<file path="src/rtl/delay_timer_arbiter.sv">
// rtl/delay_timer_arbiter.sv - round-robin owner arbitration for one shared delay timer

module delay_timer_arbiter #(
  parameter int NumRequesters = 4,
  parameter int TickWidth     = 8
) (
  input  logic                               Clock,
  input  logic                               ResetN,
  input  logic [NumRequesters-1:0]           Request,
  input  logic [NumRequesters*TickWidth-1:0] TickCount,
  input  logic                               Timeout,
  output logic                               StartDelay,
  output logic [NumRequesters-1:0]           Grant,
  output logic [NumRequesters-1:0]           Done,
  output logic                               Busy
);

  localparam int PtrW = (NumRequesters > 1) ? $clog2(NumRequesters) : 1;
  localparam logic [PtrW-1:0] LastIdx = PtrW'(NumRequesters - 1);

  typedef enum logic [1:0] {
    ST_IDLE = 2'd0,
    ST_RUN  = 2'd1,
    ST_DONE = 2'd2
  } state_t;

  state_t                 state, state_nxt;
  logic [PtrW-1:0]        pointer, pointer_nxt;
  logic [PtrW-1:0]        owner, owner_nxt;
  logic [PtrW-1:0]        owner_inc;
  logic [TickWidth-1:0]   remaining, remaining_nxt;
  logic [TickWidth-1:0]   tick_arr [NumRequesters];
  logic                   pick_valid;
  logic [PtrW-1:0]        pick_idx;
  logic [PtrW-1:0]        cand;
  int                     sum;
  logic [NumRequesters-1:0] owner_onehot;

  // Unpack the per-client period counts so they can be indexed by owner.
  for (genvar g = 0; g < NumRequesters; g++) begin : g_tick
    assign tick_arr[g] = TickCount[g*TickWidth +: TickWidth];
  end

  // Next owner in round-robin order once the current one releases the timer.
  assign owner_inc    = (owner == LastIdx) ? '0 : owner + 1'b1;
  assign owner_onehot = NumRequesters'(1) << owner;

  // Round-robin pick: first set request scanning upward from pointer with wrap.
  always_comb begin
    pick_valid = 1'b0;
    pick_idx   = '0;
    cand       = '0;
    sum        = 0;
    for (int i = 0; i < NumRequesters; i++) begin
      sum = int'(pointer) + i;
      if (sum >= NumRequesters) sum = sum - NumRequesters;
      cand = PtrW'(sum);
      if (!pick_valid && Request[cand]) begin
        pick_valid = 1'b1;
        pick_idx   = cand;
      end
    end
  end

  // State and datapath registers; reset drops straight to idle with no Done.
  always_ff @(posedge Clock or negedge ResetN) begin
    if (!ResetN) begin
      state     <= ST_IDLE;
      pointer   <= '0;
      owner     <= '0;
      remaining <= '0;
    end else begin
      state     <= state_nxt;
      pointer   <= pointer_nxt;
      owner     <= owner_nxt;
      remaining <= remaining_nxt;
    end
  end

  // Next-state logic: arbitrate in idle, count timer periods in run, release after done.
  always_comb begin
    state_nxt     = state;
    pointer_nxt   = pointer;
    owner_nxt     = owner;
    remaining_nxt = remaining;
    case (state)
      ST_IDLE: begin
        if (pick_valid) begin
          owner_nxt     = pick_idx;
          remaining_nxt = tick_arr[pick_idx];
          state_nxt     = (tick_arr[pick_idx] == '0) ? ST_DONE : ST_RUN;
        end
      end
      ST_RUN: begin
        // A dropped request cancels the delay even if a period just expired.
        if (!Request[owner]) begin
          state_nxt   = ST_IDLE;
          pointer_nxt = owner_inc;
        end else if (Timeout) begin
          if (remaining == TickWidth'(1)) begin
            state_nxt = ST_DONE;
          end else begin
            remaining_nxt = remaining - 1'b1;
          end
        end
      end
      ST_DONE: begin
        state_nxt   = ST_IDLE;
        pointer_nxt = owner_inc;
      end
      default: begin
        state_nxt = ST_IDLE;
      end
    endcase
  end

  // Outputs decode from state and owner registers only.
  always_comb begin
    StartDelay = 1'b0;
    Grant      = '0;
    Done       = '0;
    Busy       = 1'b0;
    case (state)
      ST_RUN: begin
        StartDelay = 1'b1;
        Grant      = owner_onehot;
        Busy       = 1'b1;
      end
      ST_DONE: begin
        Grant = owner_onehot;
        Done  = owner_onehot;
        Busy  = 1'b1;
      end
      default: begin
        StartDelay = 1'b0;
      end
    endcase
  end

endmodule
</file>
<file path="config.mk">
export PLATFORM = asap7
export DESIGN_NAME = delay_timer_arbiter
export DESIGN_NICKNAME = d
export VERILOG_FILES = /design/src/rtl/delay_timer_arbiter.sv
export SDC_FILE = /design/constraint.sdc
export NUM_CORES = 1
export LEC_CHECK = 0
export BUFFER_PORTS_ARGS = -buffer_cell BUFx2_ASAP7_75t_R
export CAP_MARGIN = 20
export CORE_MARGIN = 2
export CORE_UTILIZATION = 54
export CORNER = WC
export CTS_CLUSTER_SIZE = 10
export DETAILED_ROUTE_END_ITERATION = 8
export PLACE_DENSITY_LB_ADDON = 0.1
export SETUP_SLACK_MARGIN = 20.0
export SLEW_MARGIN = 20
export SYNTH_ARGS = -nofsm -noshare
export SYNTH_HDL_FRONTEND = slang
export SYNTH_SLANG_ARGS = --single-unit
</file>
<file path="constraint.sdc">
# times in ps, capacitances in fF
create_clock -name Clock -period 500 [get_ports Clock]
set_input_delay 25 -clock Clock [delete_from_list [all_inputs] [get_ports Clock]]
set_output_delay 25 -clock Clock [all_outputs]
set_load 1 [all_outputs]
</file>
==> impl_metrics.ini, run 1 <==
[yosys]
synth_area_sq_um = 22.3
seq_area_frac_synth = 0.238
ys_types = 29
yosys.area.top_type = DFFASRHQNx1
syn_avg_cell_area_sq_um = 0.125
yosys_warnings = 1
ys_ff_latch = 14
synth_area_leaders = DFFASRHQNx1 (24%), AOI211x1 (13%), OA211x2 (10%)
synth_cells = 179
yosys-top-cells-count = OA211x2 (20), INVx1 (19), OA21x2 (17), AND3x1 (16), AOI211x1 (16)
synth_top_area_share = 0.238
synth_most_common_cell = OA211x2
yosys_most_used_dff = DFFASRHQNx1
async_flop_share = 1.00

[layout]
post-route-cell-area_sq_um = 29.2
fill_cells = 214
antenna_cells = 0
syn2layout_area_growth_pct = 30.7
multi_input_area_sq_um = 14.9
seq_area_sq_um = 5.31
layout-drive-gt1-share = 0.518
nNetsFinal = 297

[setup_path]
worst_path_most_repeated_cell = OA21x2
crit_buf_inv = 2
crit_fanout = 14
crit_family = compound AO/OA/AOI/OAI gates
crit_type = register to register
crit_arrival_ps = 510
path_cells = OA211x2, OAI21x1, BUFx6f, AOI211x1, BUFx2, OA21x2, OA21x2, NOR2x1
start_kind = register
cp_slowest_cell = DFFASRHQNx1
end_kind = register
cpPeakStageDelay_ps = 111
cp_data_required_time_ps = 543

[clocking]
cts_buffers = 3
cts_root_buffer = BUFx2
clock_latency_ps = 64
cts_tree = built
path_clk_slew_ps = 43
cts_max_level = 1
clock-sinks = 14
clockBufferDepth = 2

[global_routing]
grt_pass1_vias = 1943
grt_pass1_wl_um = 927
grt_use_total = 0.0631
grt_overflow = 0
grt_max_degree = 18

[floorplanning]
die_w_um = 10.4
fp.dieH_um = 10.4
rows = 23
pin_count = 49
coreArea_sq_um = 39.6
die_area_sq_um = 109
initial_core_util = 0.564

[timing]
finalMaxSlewViolations = 0
fin_hold_ws_ps = 7.59
period_share = 0.935
finalCriticalPeriod_ps = 468
relSlewSlack = 0.546
max_freq_mhz = 2140
finalSetupViolCount = 0
rsz0062_at_grt = false
setup_tns_ps = 0
hold_viol_final = 0
tightest_slew_ps = 145
fin_skew_ps = 5.65

[power]
max-vdd-ir-drop_uv = 3490
p_leak_nw = 302
p_total_mw = 0.268
powerDensity_nw_per_um2 = 9190

[drt]
vias_per_cell = 6.98
via_count = 2116
ant_nets = 0
drt_iter0_drc = 40
routed_wl_um = 580
post-route-drc-count = 0
wl_per_cell_um = 1.91
first_pass_iters = 4

[place]
place_congestion = 0.513
io_buffers = 48
place_hpwl_um = 477
placed_area_sq_um = 27.4

[worst_hold_path]
hold_class = input pin to async pin

[status]
status = finished clean

[flow_run]
drv_cap = 0
registers in the layout (all words and copies together) (netlist names):
signal	count
pointer	2
state	2
remaining	8
owner	2
worst register-to-register path, stage by stage, from the launching register on:
cell	delay, ps
DFFASRHQNx1	111
OA211x2	72
OAI21x1	40
BUFx6f	48
AOI211x1	43
BUFx2	40
OA21x2	37
OA21x2	38
NOR2x1	17
stage by stage:
| step | instances | util | setup WS (ps) |
|---|---|---|---|
| 5_1_grt | 303 | 0.737 | 20.7 |
| 2_1_floorplan | 192 | - | 19.5 |
| 3_3_place_gp | 284 | 0.693 | 28.9 |
| 6_report | 303 | 0.737 | 32.3 |
| 4_1_cts | 293 | 0.714 | 23.6 |
| 3_5_place_dp | 284 | 0.693 | 14.6 |
placed cells by master, fill, tap and decap left out:
master,n
AND2x2,6
AND3x1,16
AND4x1,4
AND5x1,2
AO21x1,8
AO21x2,2
AO221x1,1
AO22x2,2
AOI211x1,16
AOI21x1,3
AOI221x1,1
BUFx2,67
BUFx3,3
BUFx6f,5
BUFx8,1
DFFASRHQNx1,14
INVx1,19
INVx2,2
NAND2x1,7
NAND2x2,1
NOR2x1,8
OA211x2,20
OA21x2,17
OA22x2,4
OAI21x1,6
OAI22x1,1
OR2x2,2
OR3x1,4
TIEHIx1,14
XOR2x2,1
final timing paths:
path,start,endpoint,slack (ps),depth (start not counted)
max,pointer[1],remaining[7],32,8
min,ResetN,remaining[7],8,3
max reg2reg,pointer[1],remaining[7],32,8
min reg2reg,remaining[7],remaining[7],113,3
max in group asynchronous,ResetN,remaining[2],459,3
min in group Clock,Timeout,state[0],23,4
power breakdown:
part | internal [mW] | switching, mW
Combinational | 0.0945 | 0.0979
Clock | 0.0100 | 0.00883
Sequential | 0.0447 | 0.0118
layer usage:
layer | wire (um) | GRT usage | up-vias
M1 | - | - | 807
M7 | 0 | 0 | -
M5 | 22 | 0.0211 | 0
M6 | 0 | 0 | 0
M4 | 71 | 0.0257 | 28
M2 | 196 | 0.127 | 1124
M3 | 290 | 0.132 | 157
layout make-up:
class                           instances  share of cell area
Clock buffer                            4              0.0135
Sequential cell                        14               0.182
Timing Repair Buffer                   72               0.194
Inverter                               21              0.0325
Multi-Input combinational cell        132               0.511
Tap cell                               46              0.0460
Tie cell                               14              0.0210
timing repair:
action	in CTS	in global routing
pin swaps	2	4
hold buffers	2	1
endpoints found under the setup margin	4	8
setup buffers	3	9
resized for setup	0	2
hold endpoints to repair	14	1
cell families (layout without fill, tap and decap cells):
group                     count (synthesis)  in the layout  share of synthesized area
AOI/OAI and AO/OA                        81             81                      0.457
and+or+nand+nor                          50             50                      0.204
buffers and inverters                    32             97                     0.0922
DFF                                      14             14                      0.238
other                                     1             14                    0.00196
xor gates and xnor gates                  1              1                    0.00719
Power figures use the tool's default switching activity.
==> inputs of run 2 (changes only) <==
--- a/config.mk
+++ b/config.mk
@@ -13,5 +13,5 @@
 export CTS_CLUSTER_SIZE = 10
 export DETAILED_ROUTE_END_ITERATION = 8
-export PLACE_DENSITY_LB_ADDON = 0.1
+export PLACE_DENSITY = 0.91
 export SETUP_SLACK_MARGIN = 20.0
 export SLEW_MARGIN = 20
==> constraint.sdc (replaced) <==
# times in ps, capacitances in fF
create_clock -name Clock -period 500 [get_ports Clock]
set_input_delay 75 -clock Clock [delete_from_list [all_inputs] [get_ports Clock]]
set_output_delay 75 -clock Clock [all_outputs]
set_load 1 [all_outputs]
==> impl_metrics.ini, run 2 (synthesis gave the netlist of run 1 again) <==
[status]
status = finished clean

[layout]
final_common_cell = BUFx2
top_register = remaining
multi_input_area_sq_um = 15.3
syn2layout_area_growth_pct = 28.9
largest_reg_flops = 8
final_cell_mix = BUFx2 (66), OA211x2 (21), INVx1 (18), OA21x2 (18)
layout-drive-gt1-share = 0.512
fill_cells = 200
nNetsFinal = 294
seq_area_sq_um = 5.31
antenna_cells = 0

[global_routing]
grt_use_m3 = 0.103
grt_overflow = 0
gr-usage-m2 = 0.126
grt_pass1_vias = 1795
grt_util_m4 = 0.0301
grt_max_degree = 18
grt_use_total = 0.0567
grt_pass1_wl_um = 844
busiest_layer = M2

[timing]
tightest_slew_ps = 136
setup_tns_ps = 0
finalCriticalPeriod_ps = 484
fin_skew_ps = 5.01
finalSetupViolCount = 0
period_share = 0.968
max_freq_mhz = 2070
relSlewSlack = 0.577
setup_ws_ps = 16.1
fin_hold_ws_ps = 13.4
hold_viol_final = 0
rsz0062_at_grt = true
finalMaxSlewViolations = 0

[drt]
wl_m3_um = 273
ant_nets = 0
routed_wl_um = 578
wl_m2_um = 181
post-route-drc-count = 0
first_pass_iters = 4
drt_iter0_drc = 32
vias_per_cell = 6.95
via_count = 2085
wl_per_cell_um = 1.93
routed-wl-m4_um = 99

[floorplanning]
die_area_sq_um = 109
die_w_um = 10.4
coreArea_sq_um = 39.6
rows = 23
initial_core_util = 0.564
fp.dieH_um = 10.4
pin_count = 49

[power]
max-vdd-ir-drop_uv = 3590
p_int_mw = 0.147
swShare = 0.446
power_switching_mw = 0.119
p_comb_frac = 0.717
powerDensity_nw_per_um2 = 9270
p_leak_nw = 290
p_total_mw = 0.267
power_frac_clock = 0.070
p_seq_frac = 0.214

[setup_path]
cp_slowest_cell = DFFASRHQNx1
crit_family = compound AO/OA/AOI/OAI gates
crit_arrival_ps = 525
cp-startpoint = pointer[0]
crit_buf_inv = 0
reg2regPathDepth = 7
path_cells = NAND2x1, OA211x2, OAI21x1, AOI211x1, OA22x2, AND5x1, OA21x2
cp_data_required_time_ps = 541
ff2ff_setup_slack_ps = 16
r2r-end = state[1]
crit_fanout = 8
reg2reg_from = pointer[0]
crit_type = register to register
start_kind = register
cpPeakStageDelay_ps = 110
end_kind = register

[clocking]
cts_tree = built
hold_buffers = 0
clock-sinks = 14
cts_max_level = 1
path_clk_slew_ps = 41
clockBufferDepth = 2
clock_latency_ps = 63
cts_root_buffer = BUFx2
cts_buffers = 3

[worst_hold_path]
hold_class = input pin to async pin

[place]
place_congestion = 0.505
place_hpwl_um = 447
io_buffers = 48
dp_slack_ps = 16.6

[flow_run]
drv_cap = 0
run 2: cell types whose count changed in the layout (fill, tap and decap cells not counted), sizes merged:
cell	delta
BUF	-7
AO21	+2
OA21	+1
OA211	+1
run 2: stage by stage:
| stage | utilization | instances | area, sq um |
|---|---|---|---|
| after global placement | 0.697 | 287 | 27.6 |
| after floorplan | - | 192 | 22.9 |
| after detailed placement | 0.697 | 287 | 27.6 |
| after CTS | 0.707 | 291 | 28.0 |
| final | 0.727 | 300 | 28.8 |
| after global routing | 0.727 | 300 | 28.8 |
run 2: worst reg2reg max path: cells and delay by family, from the launching register on:
kind | cells | stage delay [ps]
flops | 1 | 110
compound gates | 5 | 244
simple gates | 2 | 107
run 2: worst max path at each step:
stage / slack, ps / cells after the start / end
floorplan: 19 / 7 / remaining[0]
global placement: 27 / 9 / state[1]
detailed placement: 17 / 9 / state[1]
CTS: 20 / 8 / state[1]
global route: 7 / 8 / state[1]
finish: 16 / 7 / state[1]
run 2: power by group through the flow:
stage	logic (mW)	registers (mW)	clock network (mW)
finish	0.191	0.0570	0.0186
floorplan	0.153	0.0560	0
global route	0.200	0.0579	0.0195
global placement	0.176	0.0566	0
CTS	0.180	0.0560	0.0187
detailed placement	0.179	0.0568	0
run 2: timing repair:
| item | 4_1_cts | 5_1_grt |
|---|---|---|
| setup buffers | 0 | 5 |
| endpoints found under the setup margin | 0 | 6 |
| resized for setup | 0 | 2 |
run 2: metal layers:
metal | vias up | part of all wire
M1 | 810 | -
M2 | 1050 | 0.31
M3 | 199 | 0.47
M4 | 26 | 0.17
M5 | 0 | 0.040
M6 | 0 | 0
M7 | - | 0
run 2: area by class of cell:
type | instances | share of cell area
flip-flops and latches | 14 | 0.185
well taps | 46 | 0.0467
multi-input cells | 136 | 0.532
clock buffers | 4 | 0.0137
repair buffers | 65 | 0.168
tie cells | 14 | 0.0213
inverters | 21 | 0.0335
